`config.mk`:
```
export PLATFORM = asap7
export DESIGN_NAME = serial_add_sub_unit
export DESIGN_NICKNAME = d
export VERILOG_FILES = /design/src/rtl/serial_add_sub_unit.sv
export SDC_FILE = /design/constraint.sdc
export NUM_CORES = 1
export LEC_CHECK = 0
export BUFFER_PORTS_ARGS = -buffer_cell BUFx2_ASAP7_75t_R
export CORE_ASPECT_RATIO = 1.2
export CORE_MARGIN = 0.75
export CORE_UTILIZATION = 53
export CORNER = BC
export CTS_BUF_LIST = BUFx8_ASAP7_75t_R
export CTS_CLUSTER_SIZE = 30
export DETAILED_ROUTE_END_ITERATION = 8
export PLACE_DENSITY_LB_ADDON = 0.2
export SYNTH_ARGS = -nofsm -noshare
export SYNTH_HDL_FRONTEND = slang
export SYNTH_SLANG_ARGS = --single-unit
```
`constraint.sdc`:
```
# times in ps, capacitances in fF
create_clock -name clk -period 311 [get_ports clk]
set_input_delay 46.65 -clock clk [delete_from_list [all_inputs] [get_ports clk]]
set_output_delay 46.65 -clock clk [all_outputs]
set_load 5 [all_outputs]
```
`src/rtl/serial_add_sub_unit.sv`:
```
// rtl/serial_add_sub_unit.sv - bit-serial adder/subtractor with accumulator
module serial_add_sub_unit #(
  parameter int WIDTH = 8
) (
  input  logic             clk,
  input  logic             rst,
  input  logic             in_valid,
  output logic             in_ready,
  input  logic [WIDTH-1:0] a,
  input  logic [WIDTH-1:0] b,
  input  logic [1:0]       mode,
  input  logic             cin,
  output logic             out_valid,
  input  logic             out_ready,
  output logic [WIDTH-1:0] sum,
  output logic             cout,
  output logic             ovf,
  output logic             busy
);

  localparam int CW = (WIDTH > 1) ? $clog2(WIDTH) : 1;

  typedef enum logic [1:0] {IDLE, RUN, DONE} state_t;

  state_t           state;
  state_t           state_nxt;
  logic [CW-1:0]    bit_cnt;
  logic [WIDTH-1:0] a_reg;
  logic [WIDTH-1:0] b_reg;
  logic [WIDTH-1:0] acc;
  logic [WIDTH-1:0] sum_reg;
  logic [WIDTH-1:0] sum_nxt;
  logic [WIDTH-1:0] op_a;
  logic [WIDTH-1:0] op_b;
  logic [1:0]       mode_reg;
  logic             carry;
  logic             cout_reg;
  logic             ovf_reg;
  logic             in_fire;
  logic             last_bit;
  logic             fa_a;
  logic             fa_b;
  logic             fa_s;
  logic             fa_c;

  assign in_fire  = in_valid && in_ready;
  assign last_bit = (bit_cnt == CW'(WIDTH - 1));

  // mode[1] selects the accumulator as operand A, mode[0] selects subtraction
  assign op_a = mode_reg[1] ? acc : a_reg;
  assign op_b = mode_reg[0] ? ~b_reg : b_reg;
  assign fa_a = op_a[bit_cnt];
  assign fa_b = op_b[bit_cnt];
  assign fa_s = fa_a ^ fa_b ^ carry;
  assign fa_c = (fa_a & fa_b) | (carry & (fa_a ^ fa_b));

  always_comb begin
    sum_nxt          = sum_reg;
    sum_nxt[bit_cnt] = fa_s;
  end

  always_ff @(posedge clk) begin
    if (rst) begin
      state <= IDLE;
    end else begin
      state <= state_nxt;
    end
  end

  always_comb begin
    state_nxt = state;
    case (state)
      IDLE:    if (in_fire) state_nxt = RUN;
      RUN:     if (last_bit) state_nxt = DONE;
      DONE:    if (out_ready) state_nxt = IDLE;
      default: state_nxt = IDLE;
    endcase
  end

  always_comb begin
    in_ready  = (state == IDLE);
    out_valid = (state == DONE);
    busy      = (state != IDLE);
  end

  always_ff @(posedge clk) begin
    if (rst) begin
      a_reg    <= '0;
      b_reg    <= '0;
      mode_reg <= '0;
      acc      <= '0;
      sum_reg  <= '0;
      bit_cnt  <= '0;
      carry    <= 1'b0;
      cout_reg <= 1'b0;
      ovf_reg  <= 1'b0;
    end else if (in_fire) begin
      a_reg    <= a;
      b_reg    <= b;
      mode_reg <= mode;
      carry    <= mode[0] ? 1'b1 : cin;
      bit_cnt  <= '0;
    end else if (state == RUN) begin
      sum_reg <= sum_nxt;
      carry   <= fa_c;
      if (last_bit) begin
        bit_cnt  <= '0;
        cout_reg <= fa_c;
        // carry still holds the carry into the MSB here
        ovf_reg  <= carry ^ fa_c;
        if (mode_reg[1]) acc <= sum_nxt;
      end else begin
        bit_cnt <= bit_cnt + 1'b1;
      end
    end
  end

  assign sum  = sum_reg;
  assign cout = cout_reg;
  assign ovf  = ovf_reg;

endmodule

```
==> flow_summary.json, run 1 <==
{
  "unrepaired_setup_endpoints_after_global_routing": "no",
  "synth_top_area_share_pct": 39.4,
  "slowest_stage": "DFFHQNx1_ASAP7_75t_R",
  "largest_net_degree_at_the_start_of_global_routing": 36,
  "pre_cts_ws_ps": 6.20,
  "fin_util_pct": 64.2,
  "post_synth_main_area_contributors": "DFFHQNx1_ASAP7_75t_R, OA211x2_ASAP7_75t_R, NAND2x1_ASAP7_75t_R, INVx1_ASAP7_75t_R, BUFx2_ASAP7_75t_R",
  "place_area_sq_um": 35.0,
  "wl_m3_microns": 272,
  "timing.hold.worst.class": "input pin to register",
  "drive_gt1_share_pct": 44.6,
  "syn_inst": 250,
  "tritoncts.num_buffers": 5,
  "detailed_place_hpwl_microns": 396,
  "cp_max_fo": 10,
  "n_antenna_cell": 0,
  "global_route.usage.total_pct": 8.40,
  "cp_data_required_time_ps": 341,
  "fmax_ghz": 3.33,
  "die_height_microns": 9.89,
  "grt_pass1_vias": 2078,
  "dieArea_sq_um": 83.9,
  "globalplace.congestion": 0.535,
  "timing.clock.skew_ps": 1.77,
  "drt_first_iter_violations": 71,
  "worst_skew_pair.late_latency_ps": 37,
  "area_growth_pct": 16.6,
  "hold-path-endpoint": "state[1]",
  "cts-root-buf": "BUFx8_ASAP7_75t_R",
  "finalHoldViolCount": 0,
  "first_pass_iters": 4,
  "tmin_final_ps": 301,
  "critical_path.cell_chain": "BUFx6f, NAND2x1, OA211x2, OR4x1, XNOR2x2, FAx1, INVx1, AND3x1, AO21x1, OR2x2, OA211x2",
  "setup_viol_count_final": 0,
  "grt_pass1_wl_microns": 884,
  "io-pin-count": 36,
  "placed_cells": 339,
  "m4_wirelength_microns": 35,
  "maximum_level_of_the_cts_h_tree": 2,
  "power_mw": 0.497,
  "power_density_nw_per_um2": 13700,
  "setup_slack_ps": 10.4,
  "end_kind": "register",
  "proportion_of_synthesized_chip_area_in_sequential_cells_pct": 39.4,
  "number_of_nets_at_the_end_of_the_flow": 310,
  "cp.arrival_ps": 330,
  "cts_sinks": 42,
  "cts.clk_slew.worst_paths_ps": 13,
  "reg2reg_depth": 11,
  "placementRows": 30,
  "largest_voltage_drop_on_the_vdd_net_mv": 4.10,
  "rrSetupSlack_ps": 10,
  "routed-via-count": 2242,
  "final_max_slew_viol_count": 0,
  "timing.critical_path.mode_cell": "OA211x2_ASAP7_75t_R",
  "grt_overflow": 0,
  "die_x_extent_microns": 8.49,
  "totalWireLength_microns": 548,
  "post_drt_via_cell_ratio": 6.46,
  "wl_m2_microns": 225,
  "hold-worst-slack_ps": 23.5,
  "synth.largest_area_cell": "DFFHQNx1_ASAP7_75t_R",
  "cts-hold-fix-buffers": 0,
  "drc_violations_left": 0,
  "hold_path_startpoint": "rst",
  "worstReg2RegEnd": "acc[4]",
  "leakagePower_nw": 23.9,
  "ctsLongestPathBuffers": 2,
  "design.core.area_sq_um": 56.4,
  "synth_cell_type_count": 23,
  "fin_crit_sh_pct": 96.7,
  "final.setup.tns_ps": 0,
  "cp-start-kind": "register",
  "drv_cap": 0,
  "tightest_slew_ps": 156,
  "cts-resized-gates": 0,
  "cts_tree": "built",
  "antenna_left": 0,
  "ys_warn_count": 1,
  "final_design_area_no_fill_sq_um": 36.2,
  "status": "finished clean",
  "synthesis.area_per_instance_sq_um": 0.124,
  "most-common-layout-cells": "OA211x2_ASAP7_75t_R, DFFHQNx1_ASAP7_75t_R, NAND2x1_ASAP7_75t_R",
  "place.port_buffers": 35,
  "synth.ff_latch_count": 42,
  "start_util_pct": 55.1,
  "synthesis.nets": 274,
  "critPathMaxStageDelay_ps": 59,
  "wl_per_cell_microns": 1.58,
  "layout_commonest_cell": "OA211x2_ASAP7_75t_R",
  "timing.max_slew.rel_slack_pct": 51.3,
  "criticalPathCategory": "register to register",
  "netlist_area_sq_um": 31.1,
  "postCtsSetupBuffers": 0,
  "timing.rr.start": "bit_cnt[0]",
  "whs_path_depth": 2,
  "fin_cells": 347
}
==> power breakdown <==
group	switching, mW	total (mW)	internal, mW
clock network	0.0736	0.164	0.0906
logic	0.0518	0.107	0.0554
registers	0.00799	0.225	0.217
==> worst max-delay path by stage <==
stage | start | to | slack [ps]
detailed placement | bit_cnt[0] | acc[4] | 6
finish | bit_cnt[0] | acc[4] | 10
CTS | bit_cnt[0] | acc[4] | 11
floorplan | bit_cnt[0] | acc[4] | -0.4
global placement | bit_cnt[0] | sum[5] | 9
global route | bit_cnt[0] | acc[4] | 0.4
==> layer usage <==
metal	track usage, %	part of all wire (%)	up-vias
M4	2.20	6.4	21
M6	0	0	0
M2	19.0	41	1188
M7	0	0	-
M1	-	-	919
M3	16.7	50	114
M5	2.91	2.6	0
==> Yosys cell counts <==
cell type	number
OA21x2_ASAP7_75t_R	9
AOI211x1_ASAP7_75t_R	1
OA211x2_ASAP7_75t_R	43
XOR2x2_ASAP7_75t_R	1
OR4x1_ASAP7_75t_R	5
NOR2x1_ASAP7_75t_R	4
INVx3_ASAP7_75t_R	1
AND3x1_ASAP7_75t_R	11
FAx1_ASAP7_75t_R	1
AND4x1_ASAP7_75t_R	3
OR3x1_ASAP7_75t_R	10
BUFx6f_ASAP7_75t_R	3
DFFHQNx1_ASAP7_75t_R	42
AOI21x1_ASAP7_75t_R	2
OR2x2_ASAP7_75t_R	8
OAI21x1_ASAP7_75t_R	1
AND2x2_ASAP7_75t_R	8
AO21x1_ASAP7_75t_R	7
OR5x1_ASAP7_75t_R	2
NAND2x1_ASAP7_75t_R	40
BUFx2_ASAP7_75t_R	14
INVx1_ASAP7_75t_R	32
XNOR2x2_ASAP7_75t_R	2
==> critical path, delay by kind of cell (launching register included) <==
| kind | cells | cell delay [ps] |
|---|---|---|
| AND/OR/NAND/NOR | 4 | 68 |
| buffers and inverters | 2 | 43 |
| XOR/XNOR | 1 | 23 |
| AO/OA/AOI/OAI | 3 | 59 |
| adder cells (fa/ha/maj) | 1 | 39 |
| flip-flops | 1 | 59 |
==> logic make-up (layout without fill, tap and decap cells) <==
group	count (synthesis)	count (layout)	synth area share, %
flip-flops	42	42	39.4
AND/OR/NAND/NOR	91	91	26.2
AO/OA/AOI/OAI	63	63	22.8
XOR/XNOR	3	3	1.55
adder cells (fa/ha/maj)	1	1	0.657
buffers and inverters	50	87	9.43
==> layout make-up <==
cell class | count | area (sq um)
Fill cell | 332 | 20.2
Multi-Input combinational cell | 158 | 15.9
Sequential cell | 42 | 12.2
Timing Repair Buffer | 46 | 3.63
Tap cell | 60 | 1.75
Inverter | 33 | 1.50
Clock buffer | 6 | 1.05
Clock inverter | 2 | 0.146
No activity file was read; power rests on OpenSTA's default activity.
==> run 2, diff against run 1 <==
--- a/config.mk
+++ b/config.mk
@@ -7,7 +7,7 @@
 export LEC_CHECK = 0
 export BUFFER_PORTS_ARGS = -buffer_cell BUFx2_ASAP7_75t_R
 export CORE_ASPECT_RATIO = 1.2
-export CORE_MARGIN = 0.75
+export CORE_MARGIN = 1
 export CORE_UTILIZATION = 53
 export CORNER = BC
 export CTS_BUF_LIST = BUFx8_ASAP7_75t_R
==> flow_summary.json, run 2 (synthesized netlist as in run 1, its figures left out) <==
{
  "dieArea_sq_um": 93.4,
  "grt_pass1_wl_microns": 970,
  "routed-via-count": 2295,
  "wl_m3_microns": 289,
  "global_route.usage.total_pct": 8.15,
  "antenna_left": 0,
  "totalWireLength_microns": 594,
  "wl_per_cell_microns": 1.71,
  "whs_path_depth": 2,
  "post_drt_via_cell_ratio": 6.59,
  "critPathLaunch": "bit_cnt[0]",
  "detailed_place_hpwl_microns": 441,
  "largest_net_degree_at_the_start_of_global_routing": 36,
  "postCtsSetupBuffers": 0,
  "cts-hold-fix-buffers": 0,
  "finalHoldViolCount": 0,
  "hold_path_startpoint": "rst",
  "area_growth_pct": 16.4,
  "setup_viol_count_final": 0,
  "cp_data_required_time_ps": 340,
  "unrepaired_setup_endpoints_after_global_routing": "no",
  "n_antenna_cell": 0,
  "drc_violations_left": 0,
  "top_signal_layer_used": "M5",
  "multiInputGateArea_sq_um": 15.9,
  "ctsLongestPathBuffers": 2,
  "m4_wirelength_microns": 47,
  "fin_cells": 348,
  "layout_commonest_cell": "OA211x2_ASAP7_75t_R",
  "grt_overflow": 0,
  "cts_tree": "built",
  "first_pass_iters": 2,
  "power_density_nw_per_um2": 13300,
  "pre_cts_ws_ps": 6.44,
  "design.core.area_sq_um": 56.0,
  "place.port_buffers": 35,
  "start_util_pct": 55.5,
  "hold-worst-slack_ps": 24.8,
  "criticalPathCategory": "register to register",
  "wl_m2_microns": 234,
  "worst_skew_pair.late_latency_ps": 37,
  "drv_cap": 0,
  "die_height_microns": 10.4,
  "grt_pass1_vias": 2085,
  "placementRows": 30,
  "number_of_nets_at_the_end_of_the_flow": 311,
  "cts.clk_slew.worst_paths_ps": 13,
  "leakagePower_nw": 23.9,
  "final.setup.tns_ps": 0,
  "die_x_extent_microns": 8.99,
  "globalplace.congestion": 0.532,
  "cp.arrival_ps": 331,
  "fin_crit_sh_pct": 97.0,
  "most-common-layout-cells": "OA211x2_ASAP7_75t_R, DFFHQNx1_ASAP7_75t_R, NAND2x1_ASAP7_75t_R",
  "reg2reg_depth": 11,
  "status": "finished clean",
  "timing.hold.worst.class": "input pin to register",
  "timing.clock.skew_ps": 2.39,
  "final_max_slew_viol_count": 0,
  "cp-start-kind": "register",
  "drt_first_iter_violations": 57,
  "setup_slack_ps": 9.32,
  "cts-root-buf": "BUFx8_ASAP7_75t_R",
  "timing.rr.start": "bit_cnt[0]",
  "cts-resized-gates": 0,
  "drive_gt1_share_pct": 44.8,
  "end_kind": "register",
  "seqCellArea_sq_um": 12.2,
  "cp_max_fo": 14,
  "rrSetupSlack_ps": 9,
  "timing.max_slew.rel_slack_pct": 55.6,
  "tmin_final_ps": 302,
  "placed_cells": 340,
  "tightest_slew_ps": 142,
  "cts_sinks": 42,
  "largest_voltage_drop_on_the_vdd_net_mv": 2.81,
  "maximum_level_of_the_cts_h_tree": 2,
  "fmax_ghz": 3.31,
  "tritoncts.num_buffers": 5,
  "worstReg2RegEnd": "acc[4]",
  "io-pin-count": 36,
  "hold-path-endpoint": "sum[1]",
  "fillers": 337
}
run 2: metal layers:
metal	vias up	global-route usage, %
M6	0	0
M4	26	2.81
M7	-	0
M2	1225	18.5
M3	123	15.5
M1	921	-
M5	0	2.99
run 2: final cells by class:
class	count	share of cell area (%)
Multi-Input combinational cell	158	43.9
Tap cell	60	4.84
Inverter	33	4.15
Clock buffer	5	2.42
Timing Repair Buffer	47	10.3
Sequential cell	42	33.9
Clock inverter	3	0.524
run 2: metrics by stage:
step	power [mW]	area [sq um]	util [%]
after floorplan	0.314	31.2	-
after global placement	0.338	35.1	62.7
after detailed placement	0.339	35.1	62.7
after CTS	0.482	36.2	64.6
after global routing	0.493	36.2	64.6
final	0.481	36.2	64.6
run 2: worst max-delay path, cell delays in order, from the launching register on:
cell and delay, ps:
DFFHQNx1_ASAP7_75t_R 53, BUFx6f_ASAP7_75t_R 24, NAND2x1_ASAP7_75t_R 7, OA211x2_ASAP7_75t_R 27, OR4x1_ASAP7_75t_R 28, XNOR2x2_ASAP7_75t_R 23, FAx1_ASAP7_75t_R 40, INVx1_ASAP7_75t_R 23
AND3x1_ASAP7_75t_R 21, AO21x1_ASAP7_75t_R 13, OR2x2_ASAP7_75t_R 14, OA211x2_ASAP7_75t_R 19
run 2: worst max-delay path by stage:
stage	to	slack [ps]	cells past startpoint
after floorplan	acc[4]	-0.4	12
after global placement	acc[4]	13	12
after global routing	acc[4]	1	11
after detailed placement	acc[4]	6	11
after CTS	acc[4]	11	11
final	acc[4]	9	11
run 2: report_power, final:
group	internal (mW)	total, mW	leakage [nW]	switching (mW)
Combinational	0.0555	0.108	16.2	0.0522
Clock	0.0766	0.148	0.875	0.0718
Sequential	0.217	0.225	6.83	0.00799
==> run 3, diff against run 2 <==
--- a/config.mk
+++ b/config.mk
@@ -8,7 +8,7 @@
 export BUFFER_PORTS_ARGS = -buffer_cell BUFx2_ASAP7_75t_R
 export CORE_ASPECT_RATIO = 1.2
 export CORE_MARGIN = 1
-export CORE_UTILIZATION = 53
+export CORE_UTILIZATION = 60
 export CORNER = BC
 export CTS_BUF_LIST = BUFx8_ASAP7_75t_R
 export CTS_CLUSTER_SIZE = 30
==> constraint.sdc (replaced) <==
# times in ps, capacitances in fF
create_clock -name clk -period 370 [get_ports clk]
set_input_delay 55.5 -clock clk [delete_from_list [all_inputs] [get_ports clk]]
set_output_delay 55.5 -clock clk [all_outputs]
set_load 5 [all_outputs]
==> flow_summary.json, run 3 (synthesized netlist as in run 1, its figures left out) <==
{
  "timing.rr.start": "mode_reg[1]",
  "fillers": 267,
  "wl_m2_microns": 205,
  "timing.hold.worst.class": "input pin to register",
  "number_of_nets_at_the_end_of_the_flow": 306,
  "largest_net_degree_at_the_start_of_global_routing": 36,
  "setup_viol_count_final": 0,
  "unrepaired_setup_endpoints_after_global_routing": "no",
  "largest_voltage_drop_on_the_vdd_net_mv": 2.39,
  "grt_overflow": 0,
  "tritoncts.num_buffers": 5,
  "die_x_extent_microns": 8.57,
  "cp_max_fo": 16,
  "wl_per_cell_microns": 1.67,
  "hold_path_startpoint": "rst",
  "timing.max_slew.rel_slack_pct": 56.6,
  "critPathMaxStageDelay_ps": 74,
  "first_pass_iters": 3,
  "finalHoldViolCount": 0,
  "critPathLaunch": "mode_reg[1]",
  "globalplace.congestion": 0.506,
  "dieArea_sq_um": 84.7,
  "criticalPathCategory": "register to register",
  "drv_cap": 0,
  "grt_pass1_vias": 2066,
  "drt_first_iter_violations": 35,
  "slowest_stage": "DFFHQNx1_ASAP7_75t_R",
  "place.port_buffers": 35,
  "start_util_pct": 62.9,
  "cts-root-buf": "BUFx8_ASAP7_75t_R",
  "leakagePower_nw": 23.6,
  "tightest_slew_ps": 139,
  "seqCellArea_sq_um": 12.2,
  "drc_violations_left": 0,
  "place_area_sq_um": 34.4,
  "totalWireLength_microns": 566,
  "ctsLongestPathBuffers": 2,
  "area_growth_pct": 15.3,
  "fmax_ghz": 2.95,
  "tmin_final_ps": 338,
  "final_design_area_no_fill_sq_um": 35.8,
  "cp_data_required_time_ps": 399,
  "maximum_level_of_the_cts_h_tree": 2,
  "wl_m3_microns": 287,
  "end_kind": "register",
  "cts.clk_slew.worst_paths_ps": 12,
  "pre_cts_ws_ps": 33.0,
  "placementRows": 28,
  "final.setup.tns_ps": 0,
  "final_max_slew_viol_count": 0,
  "cp.arrival_ps": 367,
  "cts_tree": "built",
  "fin_util_pct": 72.5,
  "multiInputGateArea_sq_um": 15.9,
  "io-pin-count": 36,
  "drive_gt1_share_pct": 43.1,
  "grt_pass1_wl_microns": 931,
  "routed-via-count": 2254,
  "post_drt_via_cell_ratio": 6.65,
  "m4_wirelength_microns": 52,
  "die_height_microns": 9.88,
  "critical_path.cell_chain": "NAND2x1, OA211x2, OR3x1, AND3x1, OR3x1, FAx1, INVx1, AND3x1, AO21x1, OR2x2, OA211x2",
  "layout_commonest_cell": "OA211x2_ASAP7_75t_R",
  "timing.clock.skew_ps": 2.04,
  "setup_slack_ps": 31.6,
  "cts_sinks": 42,
  "power_density_nw_per_um2": 11900,
  "hold-worst-slack_ps": 32.9,
  "cp-start-kind": "register",
  "design.core.area_sq_um": 49.4,
  "postCtsSetupBuffers": 0,
  "global_route.usage.total_pct": 8.62,
  "n_antenna_cell": 0,
  "worst_skew_pair.late_latency_ps": 37,
  "status": "finished clean",
  "most-common-layout-cells": "OA211x2_ASAP7_75t_R, DFFHQNx1_ASAP7_75t_R, NAND2x1_ASAP7_75t_R",
  "fin_crit_sh_pct": 91.5,
  "antenna_left": 0,
  "cts-resized-gates": 0,
  "cts-hold-fix-buffers": 0,
  "detailed_place_hpwl_microns": 403
}
[run 3: cell count changes in the layout (fill, tap and decap cells not counted)]
cell                delta
BUFx3_ASAP7_75t_R      -3
BUFx6f_ASAP7_75t_R     -2
BUFx8_ASAP7_75t_R      +3
INVx1_ASAP7_75t_R      +2
INVx2_ASAP7_75t_R      -4
INVx3_ASAP7_75t_R      -1
[run 3: power breakdown]
group          switching (mW)  total [mW]  internal [mW]  leakage [nW]
Clock                  0.0575       0.155         0.0974          1.22
Sequential            0.00747       0.190          0.183          6.83
Combinational          0.0410      0.0815         0.0405          15.5
Total                   0.106       0.427          0.321          23.6
[run 3: per-layer routing]
metal | global-route usage, % | share of wire (%)
M2 | 17.6 | 36
M3 | 17.8 | 51
M4 | 3.22 | 9.2
M5 | 3.22 | 3.7
M6 | 0 | 0
M7 | 0 | 0
[run 3: area by class of cell]
class	instances	area share, %
Clock buffer	8	3.91
Inverter	33	4.11
Multi-Input combinational cell	158	44.4
Sequential cell	42	34.2
Tap cell	56	4.56
Timing Repair Buffer	42	8.84
[run 3: worst paths after layout]
path	endpoint	slack (ps)	depth (start not counted)
worst max-delay path	acc[4]	32	11
worst min-delay path	sum[1]	33	2
worst max register to register	acc[4]	32	11
worst min register to register	sum[3]	46	2
[run 3: metrics by stage]
step | total power [mW] | cells
2_1_floorplan | 0.263 | 250
3_3_place_gp | 0.276 | 331
3_5_place_dp | 0.276 | 331
4_1_cts | 0.427 | 339
5_1_grt | 0.436 | 339
6_report | 0.427 | 339
[run 3: critical path, delay by kind of cell, from the launching register on]
kind                     cells  cell delay [ps]
AO/OA/AOI/OAI                3               60
buffers and inverters        1               37
flip-flops                   1               74
AND/OR/NAND/NOR              6              102
adder cells (fa/ha/maj)      1               57
